--- src/rtl/ts_readout_ser_pkg.sv ---
// Shared types and frame constants for the timestamp readout serializer.
package ts_readout_ser_pkg;

  localparam int   DEFAULT_WORDWIDTH = 16;
  localparam logic START_BIT         = 1'b1;
  localparam logic STOP_BIT          = 1'b0;
  localparam int   FRAME_BITS        = DEFAULT_WORDWIDTH + 3;

  typedef enum logic [1:0] {
    ST_IDLE,
    ST_READ,
    ST_LOAD,
    ST_SEND
  } state_t;

  // Frame length for an arbitrary word width: start + data + parity + stop.
  function automatic int frame_bits(input int ww);
    return ww + 3;
  endfunction

endpackage

--- src/rtl/ts_readout_ser_bit.sv ---
// Bit-period divider: DIV-cycle down-counter emitting a one-cycle bit_tick.
module ts_bit_timer #(
  parameter int DIV = 4
) (
  input  logic clk,
  input  logic rst,
  input  logic run,
  output logic bit_tick
);

  localparam logic [7:0] RELOAD = 8'(DIV - 1);

  logic [7:0] div_cnt;

  // Held at RELOAD while idle so the first bit of a frame lasts exactly DIV cycles.
  always_ff @(posedge clk or posedge rst) begin
    if (rst)
      div_cnt <= '0;
    else if (!run || div_cnt == 8'd0)
      div_cnt <= RELOAD;
    else
      div_cnt <= div_cnt - 8'd1;
  end

  assign bit_tick = run && (div_cnt == 8'd0);

endmodule

--- src/rtl/ts_readout_ser.sv ---
// Reads timestamp words from a sync FIFO and sends each as a framed serial word.
module ts_readout_ser
  import ts_readout_ser_pkg::*;
#(
  parameter int WORDWIDTH = DEFAULT_WORDWIDTH,
  parameter int DIV       = 4
) (
  input  logic                 clk,
  input  logic                 rst,
  input  logic                 en_i,
  input  logic                 fifo_empty_i,
  input  logic [WORDWIDTH-1:0] fifo_data_i,
  output logic                 fifo_re_o,
  output logic                 ser_o,
  output logic                 frame_o,
  output logic                 busy_o,
  output logic [7:0]           word_cnt_o
);

  localparam int NBITS = frame_bits(WORDWIDTH);
  localparam int BCW   = $clog2(NBITS);
  localparam logic [BCW-1:0] PAR_BIT  = BCW'(WORDWIDTH + 1);
  localparam logic [BCW-1:0] LAST_BIT = BCW'(NBITS - 1);

  state_t               state, state_nxt;
  logic [WORDWIDTH-1:0] shreg;
  logic                 parity;
  logic [BCW-1:0]       bit_cnt;
  logic [7:0]           word_cnt;
  logic                 bit_tick;
  logic                 start_ok;
  logic                 frame_end;

  ts_bit_timer #(.DIV(DIV)) u_bit_timer (
    .clk      (clk),
    .rst      (rst),
    .run      (state == ST_SEND),
    .bit_tick (bit_tick)
  );

  assign start_ok  = en_i && !fifo_empty_i;
  assign frame_end = (state == ST_SEND) && bit_tick && (bit_cnt == LAST_BIT);

  always_ff @(posedge clk or posedge rst) begin
    if (rst) state <= ST_IDLE;
    else     state <= state_nxt;
  end

  always_comb begin
    state_nxt = state;
    case (state)
      ST_IDLE: if (start_ok) state_nxt = ST_READ;
      ST_READ: state_nxt = ST_LOAD;
      ST_LOAD: state_nxt = ST_SEND;
      ST_SEND: if (frame_end) state_nxt = start_ok ? ST_READ : ST_IDLE;
      default: state_nxt = ST_IDLE;
    endcase
  end

  always_ff @(posedge clk or posedge rst) begin
    if (rst) begin
      shreg    <= '0;
      parity   <= 1'b0;
      bit_cnt  <= '0;
      word_cnt <= '0;
    end else begin
      if (state == ST_LOAD) begin
        shreg   <= fifo_data_i;
        parity  <= ^fifo_data_i;
        bit_cnt <= '0;
      end else if (state == ST_SEND && bit_tick) begin
        // The start bit does not consume a data bit; shifting past the data is harmless.
        if (bit_cnt != '0) shreg <= shreg << 1;
        bit_cnt <= frame_end ? '0 : bit_cnt + BCW'(1);
      end
      if (frame_end) word_cnt <= word_cnt + 8'd1;
    end
  end

  always_comb begin
    ser_o = 1'b0;
    if (state == ST_SEND) begin
      if (bit_cnt == '0)           ser_o = START_BIT;
      else if (bit_cnt == PAR_BIT) ser_o = parity;
      else if (bit_cnt == LAST_BIT) ser_o = STOP_BIT;
      else                         ser_o = shreg[WORDWIDTH-1];
    end
  end

  assign fifo_re_o  = (state == ST_READ);
  assign frame_o    = (state == ST_SEND);
  assign busy_o     = (state != ST_IDLE);
  assign word_cnt_o = word_cnt;

endmodule

--- config.mk ---
export PLATFORM = ihp-sg13g2
export DESIGN_NAME = ts_readout_ser
export DESIGN_NICKNAME = d
export VERILOG_FILES = /design/src/rtl/ts_readout_ser_pkg.sv /design/src/rtl/ts_readout_ser_bit.sv /design/src/rtl/ts_readout_ser.sv
export SDC_FILE = /design/constraint.sdc
export NUM_CORES = 1
export LEC_CHECK = 0
export BUFFER_PORTS_ARGS = -buffer_cell sg13g2_buf_2
export CAP_MARGIN = 20
export CORE_ASPECT_RATIO = 1.2
export CORE_MARGIN = 18
export CORE_UTILIZATION = 57
export CTS_CLUSTER_DIAMETER = 200
export DETAILED_ROUTE_END_ITERATION = 10
export PLACE_DENSITY = 0.94
export SETUP_SLACK_MARGIN = 0.1
export SLEW_MARGIN = 20
export SYNTH_ARGS = -nofsm -noshare
export SYNTH_HDL_FRONTEND = slang
export SYNTH_SLANG_ARGS = --single-unit
--- constraint.sdc ---
create_clock -name clk -period 2.01 [get_ports clk]
set_clock_uncertainty 0.2 [all_clocks]
set_input_delay 0.603 -clock clk [delete_from_list [all_inputs] [get_ports clk]]
set_output_delay 0.603 -clock clk [all_outputs]
set_load 0.05 [all_outputs]
=== After elaboration in Yosys (flattened, before gate mapping) ===
Index checks and enable logic that the tools add are counted.

* $add $sub $neg: 3
* Eq/ne operators: 7
* Multiplexer cells: 15
* Reduce and logical (&&, ||, !) cells: 17

{| class="wikitable"
|+ Operators by type and width
! operator !! count
|-
| 16-bit 2-to-1 mux || 3
|-
| 16-bit parity || 1
|-
| 5-bit 2-to-1 mux || 3
|-
| 5-bit equality test (second input constant) || 2
|-
| 8-bit by 1-bit adder with 8-bit output (second input constant) || 1
|-
| 8-bit logical NOT || 1
|-
| 8-bit 2-to-1 mux || 1
|-
| 2-bit case mux with 4 select lines || 1
|-
| 8-bit by 1-bit subtractor with 8-bit output (second input constant) || 1
|-
| 2-bit nonzero test || 3
|-
| 5-bit by 1-bit adder with 5-bit output (second input constant) || 1
|-
| 5-bit logical NOT || 1
|-
| 1-bit 2-to-1 mux || 5
|-
| 5-bit nonzero test || 1
|-
| 2-bit equality test (second input constant) || 2
|-
| 1-bit logical AND || 4
|-
| 2-bit 2-to-1 mux || 2
|-
| 2-bit inequality test (second input constant) || 2
|-
| 2-bit AND reduction || 2
|-
| 2-bit by 1-bit equality test with 1-bit output (second input constant) || 1
|-
| 1-bit logical NOT || 2
|-
| 2-bit logical NOT || 1
|-
| 1-bit logical OR || 1
|}

* Bits in registers: 40
* Input bits: 20
* Output and inout bits: 12
* Word-level logic and storage cells: 48

=== Longest topological paths before layout ===
Gate-level depths: netlist of run 1.

* Depth after elaboration: 7
* Depth in mapped cells: 7
* Depth with buffers taken out: 5

=== Hierarchy ===
From an unflattened synthesis of run 1, not the netlist that was laid out.

* Cells, all modules: 220
* Area total of the unflattened synthesis: 3750.3 um^2

{| class="wikitable"
|+ By module, submodules not included
! module !! instances !! cells an instance !! area an instance (um^2) !! seq. area each (um^2)
|-
| ts_readout_ser || 1 || 183 || 3062.6 || 1567.6
|-
| ts_bit_timer || 1 || 37 || 687.7 || 391.9
|}

=== Least setup slack after synthesis of run 1 ===
No wires, ideal clock.

* Path type: reg-to-output
* Start: reg state[1]
* End: out ser_o
* Arrival time: 973 ps
* Required time: 1207 ps
* Setup slack: 234 ps
* Cell stages (with the launch flop): 5
* Path buffers: 1
* Cells stage by stage: dfrbpq_1 and2_1 buf_1 o21ai_1 a21oi_1

* Cells in the longest elaborated chain, start to end: 2

{| class="wikitable"
|+ RTL lines
! item !! RTL line !! RTL
|-
| from (decl) || ts_readout_ser.sv:25 || <nowiki>state_t state, state_nxt;</nowiki>
|-
| from (signal assigned) || ts_readout_ser.sv:46 || <nowiki>else state <= state_nxt;</nowiki>
|-
| 2-bit equality test || - ||
|-
| via frame_o || ts_readout_ser.sv:15 || <nowiki>output logic frame_o,</nowiki>
|-
| 1-bit 2-to-1 mux || ts_readout_ser.sv:82 || <nowiki>if (state == ST_SEND) begin</nowiki>
|-
| to (decl) || ts_readout_ser.sv:14 || <nowiki>output logic ser_o,</nowiki>
|}

The timed path passes the listed nets, and every way through them passes these cells.

=== Worst setup path in the final report of run 1 ===
* Start: reg bit_cnt[2]
* End: out ser_o

* Cells in the longest elaborated chain, start to end: 5
* Elaborated cells between the ends (all ways): 7
* Classes of those cells: eq/ne (2); mux (4); reduce/logical (1)

{| class="wikitable"
|+ RTL lines
! item !! RTL line !! RTL
|-
| from (decl) || ts_readout_ser.sv:28 || <nowiki>logic [BCW-1:0] bit_cnt;</nowiki>
|-
| from (signal assigned) || ts_readout_ser.sv:74 || <nowiki>bit_cnt <= frame_end ? '0 : bit_cnt + BCW'(1);</nowiki>
|-
| 5-bit equality test || ts_readout_ser.sv:85 || <nowiki>else if (bit_cnt == LAST_BIT) ser_o = STOP_BIT;</nowiki>
|-
| 1-bit 2-to-1 mux || ts_readout_ser.sv:85 ||
|-
| 1-bit 2-to-1 mux || ts_readout_ser.sv:84 || <nowiki>else if (bit_cnt == PAR_BIT) ser_o = parity;</nowiki>
|-
| 1-bit 2-to-1 mux (*) || ts_readout_ser.sv:83 || <nowiki>if (bit_cnt == '0) ser_o = START_BIT;</nowiki>
|-
| 1-bit 2-to-1 mux (*) || ts_readout_ser.sv:82 ||
|}

Mark *: on every way between the ends. The rest lies on a longest branch, timed or not.

==> results.py, run 1 <==
metrics = {
    "synthesis": {
        "synth.area.top_cells": "dfrbpq_1 53%, mux2_1 12%, xnor2_1 9.0%",
        "synth_top_area_share_pct": 53.02,
        "synth.distinct_cells": 25,
        "synth_common_cells": "40 x dfrbpq_1, 24 x mux2_1, 23 x xnor2_1, 15 x nor2_1, 11 x nand2_1",
        "syn_nets": 204,
        "yosysSeqAreaShare_pct": 53.02,
        "synth_area_per_cell_um2": 20.09,
        "syn_inst": 184,
        "synth_most_common_cell": "dfrbpq_1",
        "yosys_warnings": 1,
        "synth_ff_type": "dfrbpq_1",
        "yosys.area.top_type": "dfrbpq_1",
        "ys_ff_latch": 40,
        "syn-cell-area_mm2": 0.003696,
    },
    "die": {
        "fp.coreArea_mm2": 0.006343,
        "die_w_um": 109.5,
        "taps": 0,
        "start_util_pct": 58.27,
        "die_h_um": 124.2,
        "die_area_mm2": 0.01360,
        "io_pins": 32,
        "row_count": 23,
    },
    "routing": {
        "metal2Wirelength_um": 3377,
        "metal4WireLength_um": 120,
        "route.metal3.wl_um": 2271,
        "wl_per_cell_um": 24.76,
        "detail_route.wirelength_um": 5769,
        "firstDrtPassIters": 4,
        "routed-via-count": 1399,
        "drt_iter0_drc": 80,
        "antenna_left": 0,
        "vias_per_cell": 6.004,
        "drc": 0,
    },
    "sta": {
        "fin_setup_tns_ps": 0,
        "slew_viol_final": 0,
        "holdWs_ps": 71.40,
        "relSlewSlack_pct": 84.43,
        "setup_viol": 0,
        "drv_fanout": 0,
        "hold_viol": 0,
        "finalCritPeriodShare_pct": 89.47,
        "rsz0062_at_grt": "false",
        "postLayoutSetupSlackWorst_ps": 211.6,
        "finalCriticalPeriod_ps": 1798,
        "worst_slew_pin_slew_ps": 390.5,
        "fmax_mhz": 556.1,
    },
    "placed_design": {
        "place.gp.congestion": 0.4834,
        "pre_cts_ws_ps": 315.5,
        "hpwl_um": 4568,
        "port_buffers": 31,
        "dpl_cell_area_mm2": 0.004042,
    },
    "worst_setup_path": {
        "worst_path_largest_cell_delay_ps": 230,
        "crit_path_cell_trace": "nor2_2, nand2b_1, a21oi_1, o21ai_1, a21oi_2, buf_8",
        "end_kind": "primary output",
        "r2r_cells": 6,
        "regToRegSetupSlack_ps": 290,
        "crit_fanout": 5,
        "worstPathRequired_ps": 1210,
        "timing.rr.end": "shreg[3]",
        "worstSetupPathType": "register to primary output",
        "cp-start-kind": "register",
        "r2r_start": "u_bit_timer.div_cnt[0]",
        "arrival_ps": 1000,
        "crit_slowest_cell": "dfrbpq_1",
    },
    "clock_network": {
        "clockRootBuffer": "buf_4",
        "cts_made_buffers": 9,
        "post-cts-setup-buffer-count": 0,
        "clock_latency_ps": 220,
        "cts_sinks": 40,
        "htree_levels": 3,
        "clk_path_buf_depth": 2,
        "cts_tree": "built",
        "hold_buffers": 0,
        "clk_pin_slew_worst_paths_ps": 40,
    },
    "global_routing": {
        "grt_pass1_wl_um": 9554,
        "grtUsageTotal_pct": 6.369,
        "grt_max_degree": 9,
        "grt_pass1_vias": 1491,
        "overflow": 0,
        "antenna_found_initial": 0,
    },
    "cells_and_area": {
        "insertedDiodeCount": 0,
        "syn_to_final_growth_pct": 13.55,
        "fin_nets": 255,
        "layout-drive-gt1-share_pct": 23.18,
        "final_area_mm2": 0.004197,
    },
    "hold_path": {
        "worstHoldEndpoint": "u_bit_timer.div_cnt[7]",
        "hold_class": "register to register",
        "hold_depth": 2,
        "min_from": "u_bit_timer.div_cnt[7]",
    },
    "flow_run": {
        "maxCapViolations": 0,
    },
    "power": {
        "leakage_nw": 159.8,
        "total_power_mw": 1.499,
        "ir_drop_mv": 4.218,
        "powerDensity_mw_per_mm2": 357.3,
    },
    "outcome": {
        "status": "completed",
    },
}
[repair_timing]
action,in CTS,in global routing
resized for setup,0,4
endpoints found under the hold margin,0,0
endpoints found under the setup margin,0,1
[sequential cells by signal, indices dropped and copies added (netlist names)]
| signal | flops |
|---|---|
| shreg | 16 |
| bit_cnt | 5 |
| state | 2 |
| word_cnt_o | 8 |
| parity | 1 |
| u_bit_timer.div_cnt | 8 |
[cell families (layout without fill, tap and decap cells)]
kind of cell           after synthesis  count (layout)  synth area share (%)
AND/OR/NAND/NOR                     57              57                 13.84
flip-flops                          40              40                 53.02
multiplexers                        30              30                 15.02
XOR/XNOR                            29              29                 11.39
AO/OA/AOI/OAI                       17              17                 4.369
buffers and inverters               11              60                 2.356
[report_power, final]
part | switching [mW] | internal, mW
combinational | 0.0427 | 0.0441
clock | 0.164 | 0.164
sequential | 0.00755 | 1.08
total | 0.214 | 1.29
[final cells by class]
| class | count | area [µm²] |
|---|---|---|
| Multi-Input combinational cell | 133 | 1658 |
| Inverter | 6 | 32.66 |
| Fill cell | 313 | 2146 |
| Sequential cell | 40 | 1960 |
| Timing Repair Buffer | 45 | 415.5 |
| Clock buffer | 9 | 130.6 |
[through the flow]
step           cells  utilization (%)
2_1_floorplan    184                -
3_3_place_gp     224            63.73
3_5_place_dp     224            63.73
4_1_cts          233            65.79
5_1_grt          233            66.16
6_report         233            66.16
[critical path, delay by kind of cell (launching register included)]
kind	cells	cell delay (ps)
buffers and inverters	1	100
and+or+nand+nor	2	180
DFF	1	230
AOI/OAI and AO/OA	3	260
[per-layer routing]
metal | up-vias | GRT usage [%] | share of wire (%)
Metal3 | 29 | 8.539 | 39
Metal2 | 614 | 18.29 | 59
Metal5 | - | 0 | 0
Metal1 | 756 | - | -
Metal4 | 0 | 0 | 2.1
[cell usage in the layout, fill, tap and decap left out, types with 7 or more instances in the layout]
master / n
buf_2: 31
buf_4: 9
mux2_1: 24
buf_1: 12
xnor2_1: 23
nor2_1: 14
o21ai_1: 7
nand2_1: 11
a21oi_1: 7
dfrbpq_1: 40
[worst max path at each step]
stage                                      start        to  slack (ps)  cells after the start
after floorplan                         state[1]     ser_o         230                      4
after global routing                  bit_cnt[2]     ser_o         110                      6
after global placement    u_bit_timer.div_cnt[0]  shreg[9]         400                      6
final                                 bit_cnt[2]     ser_o         210                      6
after detailed placement  u_bit_timer.div_cnt[0]  shreg[3]         320                      6
after CTS                             bit_cnt[2]     ser_o         160                      6
(Power assumes the default switching activity.)
==> run 2: changes to the inputs <==
==> constraint.sdc (replaced) <==
create_clock -name clk -period 2 [get_ports clk]
set_clock_uncertainty 0.2 [all_clocks]
set_input_delay 0.6 -clock clk [delete_from_list [all_inputs] [get_ports clk]]
set_output_delay 0.6 -clock clk [all_outputs]
set_load 0.05 [all_outputs]
==> run 2 against run 1 <==
Effect of this change:
- global-route usage about the same
- clock power decreased by 2%
- clock-buffer cell count unchanged
- non-clock buffer count decreased by 3
- routed wire length increased by 1.2%
- core utilization decreased by 1.0 points
- via count increased by 0.57%
- cell area decreased by 1.5%
- power about the same
- register-to-register slack got worse by 20 ps
- critical path type unchanged
- largest cell class unchanged
- highest routed layer unchanged
==> results.py, run 2 (synthesized netlist as in run 1, its figures left out) <==
metrics = {
    "outcome": {
        "status": "completed",
    },
    "power": {
        "ir_drop_mv": 3.615,
        "total_power_mw": 1.498,
        "leakage_nw": 166.8,
        "powerDensity_mw_per_mm2": 362.5,
    },
    "sta": {
        "slew_viol_final": 0,
        "setup_viol": 0,
        "rsz0062_at_grt": "false",
        "fin_setup_tns_ps": 0,
        "relSlewSlack_pct": 85.63,
        "finalCriticalPeriod_ps": 1831,
        "worst_slew_pin_slew_ps": 360.3,
        "drv_fanout": 0,
        "hold_viol": 0,
        "fmax_mhz": 546.3,
        "finalCritPeriodShare_pct": 91.53,
    },
    "cells_and_area": {
        "finalNonFillerCells": 230,
        "post-route-util_pct": 65.16,
        "regMostFlops": "shreg",
        "syn_to_final_growth_pct": 11.83,
        "final_common_cell": "dfrbpq_1",
        "insertedDiodeCount": 0,
        "n_fill_cell": 291,
        "final_cell_mix": "40 x dfrbpq_1, 31 x buf_2, 24 x mux2_1, 23 x xnor2_1, 15 x nor2_1",
        "layout-drive-gt1-share_pct": 21.74,
        "fin_nets": 252,
        "largest_reg_flops": 16,
    },
    "global_routing": {
        "grt_max_degree": 9,
        "busiest_layer": "Metal2",
        "metal3_usage_pct": 8.539,
        "grt_pass1_vias": 1458,
        "grt_pass1_wl_um": 9424,
        "antenna_found_initial": 0,
        "grtUsagemetal2_pct": 17.76,
        "grt.metal4_usage_pct": 0.6392,
        "overflow": 0,
        "grtUsageTotal_pct": 6.392,
    },
    "clock_network": {
        "clock_latency_ps": 220,
        "hold_buffers": 0,
        "post-cts-setup-buffer-count": 0,
        "clk_path_buf_depth": 2,
        "htree_levels": 3,
        "clk_pin_slew_worst_paths_ps": 40,
        "clockRootBuffer": "buf_4",
        "cts_sinks": 40,
        "cts_tree": "built",
        "cts_resized": 0,
        "cts_made_buffers": 9,
    },
    "hold_path": {
        "hold_class": "register to register",
    },
    "routing": {
        "routed-via-count": 1407,
        "metal4WireLength_um": 285,
        "drt_iter0_drc": 120,
        "metal2Wirelength_um": 3344,
        "firstDrtPassIters": 4,
        "drc": 0,
        "vias_per_cell": 6.117,
        "detail_route.wirelength_um": 5838,
        "route.metal3.wl_um": 2209,
        "wl_per_cell_um": 25.38,
        "antenna_left": 0,
    },
    "worst_setup_path": {
        "worstPathRequired_ps": 1200,
        "crit_fanout": 5,
        "end_kind": "primary output",
        "worstSetupPathType": "register to primary output",
        "cp-start-kind": "register",
        "arrival_ps": 1030,
    },
    "placed_design": {
        "port_buffers": 31,
        "hpwl_um": 4666,
        "place.gp.congestion": 0.4867,
        "dp.cells": 221,
    },
    "die": {
        "io_pins": 32,
        "die_h_um": 124.2,
        "die_w_um": 109.5,
        "row_count": 23,
        "start_util_pct": 58.27,
        "fp.coreArea_mm2": 0.006343,
        "die_area_mm2": 0.01360,
        "taps": 0,
    },
    "flow_run": {
        "maxCapViolations": 0,
    },
}
[run 2: where the power goes]
part / internal (mW) / total [mW] / switching, mW
combinational: 0.0405 / 0.0830 / 0.0425
sequential: 1.08 / 1.09 / 0.00893
clock: 0.165 / 0.323 / 0.159
total: 1.29 / 1.50 / 0.210
[run 2: worst paths after layout]
path / start / end / slack (ps) / cells past startpoint
max: bit_cnt[2] / ser_o / 170 / 6
min reg2reg: u_bit_timer.div_cnt[7] / u_bit_timer.div_cnt[7] / 70 / 2
min: u_bit_timer.div_cnt[7] / u_bit_timer.div_cnt[7] / 70 / 2
max reg2reg: u_bit_timer.div_cnt[0] / shreg[4] / 270 / 6
max in group asynchronous: rst / u_bit_timer.div_cnt[6] / 830 / 3
min in group asynchronous: rst / word_cnt_o[0] / 470 / 2
[run 2: worst max-delay path, stage by stage (launching register included)]
cell and delay (ps):
dfrbpq_1 230, nor2_1 130, nand2b_1 80, a21oi_1 70
o21ai_1 70, a21oi_1 80, buf_2 160
[run 2: metal layers]
layer	part of all wire, %	vias to the layer above
Metal2	57	612
Metal3	38	39
Metal5	0	-
Metal4	4.9	0
Metal1	-	756
[run 2: area by class of cell]
cell class	count	area, µm²	share of cell area [%]
clock buffer	9	130.6	3.161
inverter	6	32.66	0.7902
multi-input combinational	133	1649	39.90
sequential	40	1960	47.41
timing repair buffer	42	361.1	8.736
[run 2: per-stage QoR]
stage | area, µm² | hold WS (ps) | worst slack (ps)
global route | 4133 | 80.05 | 101.7
global placement | 4003 | 56.50 | 384.1
finish | 4133 | 70.19 | 169.4
floorplan | 3696 | 49.04 | 227.2
detailed placement | 4003 | 61.19 | 299.4
CTS | 4133 | 71.21 | 170.8
==> run 3: changes to the inputs <==
--- a/config.mk
+++ b/config.mk
@@ -5,7 +5,7 @@
 export SDC_FILE = /design/constraint.sdc
 export NUM_CORES = 1
 export LEC_CHECK = 0
-export BUFFER_PORTS_ARGS = -buffer_cell sg13g2_buf_2
+export BUFFER_PORTS_ARGS = -buffer_cell sg13g2_buf_1
 export CAP_MARGIN = 20
 export CORE_ASPECT_RATIO = 1.2
 export CORE_MARGIN = 18
==> run 3 against run 2 <==
Effect of this change:
- cell area shrank 0.75%
- cell count increased by 0.43%
- sequential power about the same
- combinational power decreased by 6.4%
- first-iteration DRC count shrank 25%
- power about the same
- via count is 1.9% higher
- largest power group unchanged
- largest cell class unchanged
- core utilization is 0.49 points lower
- non-clock buffer count rose by 1
- global-route usage shrank 0.20 points
- clock-buffer cell count unchanged
==> results.py, run 3 (synthesized netlist as in run 1, its figures left out) <==
metrics = {
    "global_routing": {
        "antenna_found_initial": 0,
        "grt_max_degree": 9,
        "overflow": 0,
        "grt_pass1_wl_um": 9244,
        "grtUsageTotal_pct": 6.187,
        "grt_pass1_vias": 1470,
    },
    "die": {
        "start_util_pct": 58.27,
        "die_w_um": 109.5,
        "die_h_um": 124.2,
        "io_pins": 32,
        "taps": 0,
        "die_area_mm2": 0.01360,
        "fp.coreArea_mm2": 0.006343,
        "row_count": 23,
    },
    "sta": {
        "finalCritPeriodShare_pct": 89.11,
        "finalCriticalPeriod_ps": 1782,
        "fin_setup_tns_ps": 0,
        "worst_slew_pin_slew_ps": 381.5,
        "rsz0062_at_grt": "false",
        "slew_viol_final": 0,
        "drv_fanout": 0,
        "hold_viol": 0,
        "relSlewSlack_pct": 84.79,
        "postLayoutSetupSlackWorst_ps": 217.9,
        "fmax_mhz": 561.1,
        "setup_viol": 0,
    },
    "power": {
        "switchingPower_mw": 0.2130,
        "ir_drop_mv": 2.610,
        "power.internal_mw": 1.285,
        "p_comb_share_pct": 5.2,
        "powerDensity_mw_per_mm2": 365.3,
        "seqPwrFrac_pct": 72.8,
        "leakage_nw": 162.4,
        "p_sw_share_pct": 14.21,
        "pwr-share-clk_pct": 22.1,
    },
    "cells_and_area": {
        "layout-drive-gt1-share_pct": 10.82,
        "final_area_mm2": 0.004102,
        "insertedDiodeCount": 0,
        "regMostFlops": "shreg",
        "post-route-util_pct": 64.67,
        "largest_reg_flops": 16,
        "fin_nets": 253,
        "syn_to_final_growth_pct": 11.00,
        "final_cell_mix": "40 x dfrbpq_1, 39 x buf_1, 24 x mux2_1, 23 x xnor2_1, 14 x nor2_1",
        "finalNonFillerCells": 231,
        "n_fill_cell": 314,
        "final_common_cell": "dfrbpq_1",
    },
    "outcome": {
        "status": "completed",
    },
    "placed_design": {
        "dp.cells": 222,
        "place.gp.congestion": 0.4829,
        "dpl_cell_area_mm2": 0.003959,
        "pre_cts_ws_ps": 302.4,
        "port_buffers": 31,
        "hpwl_um": 4558,
    },
    "worst_setup_path": {
        "cp-start-kind": "register",
        "crit_fanout": 5,
        "end_kind": "primary output",
        "crit_path_start": "bit_cnt[2]",
        "timing.rr.end": "shreg[4]",
        "worstSetupPathType": "register to primary output",
        "worstPathRequired_ps": 1200,
        "crit_end": "ser_o",
        "regToRegSetupSlack_ps": 290,
        "r2r_cells": 6,
        "arrival_ps": 980,
        "r2r_start": "u_bit_timer.div_cnt[0]",
    },
    "routing": {
        "detail_route.wirelength_um": 5699,
        "antenna_left": 0,
        "drt_iter0_drc": 90,
        "firstDrtPassIters": 4,
        "vias_per_cell": 6.208,
        "metal4WireLength_um": 199,
        "routed-via-count": 1434,
        "drc": 0,
        "route.metal3.wl_um": 2229,
        "metal2Wirelength_um": 3270,
        "wl_per_cell_um": 24.67,
    },
    "clock_network": {
        "clk_pin_slew_worst_paths_ps": 40,
        "cts_tree": "built",
        "clock_latency_ps": 220,
        "cts_made_buffers": 9,
        "hold_buffers": 0,
        "cts_sinks": 40,
        "clk_path_buf_depth": 2,
        "htree_levels": 3,
        "clockRootBuffer": "buf_4",
    },
    "flow_run": {
        "maxCapViolations": 0,
    },
    "hold_path": {
        "hold_class": "register to register",
    },
}
-- run 3: cell types whose count changed in the layout (fill, tap and decap cells not counted) --
| cell | delta |
|---|---|
| buf_2 | -28 |
| and2_1 | -1 |
| and2_2 | +1 |
| nor2_2 | +1 |
| buf_4 | +1 |
| nor2_1 | -1 |
| buf_1 | +28 |
-- run 3: worst max-delay path, stage by stage (launching register included) --
cell	delay [ps]
dfrbpq_1	230
nor2_2	100
nand2b_1	70
a21oi_1	70
o21ai_1	80
a21oi_1	80
buf_4	140
-- run 3: through the flow --
step	hold slack, ps	total power, mW
2_1_floorplan	49.04	1.151
3_3_place_gp	56.62	1.176
3_5_place_dp	69.34	1.180
4_1_cts	79.82	1.502
5_1_grt	87.94	1.539
6_report	76.31	1.499
-- run 3: repair_timing --
item | in CTS | in global routing
resized for setup | 0 | 4
setup buffers | 0 | 0
setup endpoints to repair | 0 | 1
-- run 3: final cells by class --
class | count | area, µm² | area share [%]
flip-flops and latches | 40 | 1960 | 47.77
multi-input cells | 133 | 1655 | 40.34
repair buffers | 43 | 324.8 | 7.917
clock buffers | 9 | 130.6 | 3.184
inverters | 6 | 32.66 | 0.7961
-- run 3: power groups by stage --
stage | clock [mW] | sequential (mW) | combinational (mW)
floorplan | 0 | 1.10 | 0.0520
global placement | 0 | 1.10 | 0.0750
detailed placement | 0 | 1.10 | 0.0776
CTS | 0.334 | 1.09 | 0.0780
global route | 0.363 | 1.09 | 0.0859
finish | 0.331 | 1.09 | 0.0777
-- run 3: worst min-delay path by stage --
stage | start | end | slack (ps) | cells after the start
after detailed placement | u_bit_timer.div_cnt[7] | u_bit_timer.div_cnt[7] | 70 | 2
after global routing | word_cnt_o[7] | word_cnt_o[7] | 90 | 1
after floorplan | u_bit_timer.div_cnt[7] | u_bit_timer.div_cnt[7] | 50 | 2
after CTS | u_bit_timer.div_cnt[7] | u_bit_timer.div_cnt[7] | 80 | 2
final | word_cnt_o[7] | word_cnt_o[7] | 80 | 1
after global placement | u_bit_timer.div_cnt[7] | u_bit_timer.div_cnt[7] | 60 | 2
-- run 3: layer usage --
| layer | vias to the layer above | GRT usage (%) | share of wire (%) |
|---|---|---|---|
| Metal1 | 755 | - | - |
| Metal2 | 630 | 17.33 | 57 |
| Metal3 | 49 | 8.617 | 39 |
| Metal4 | 0 | 0 | 3.5 |
| Metal5 | - | 0 | 0 |
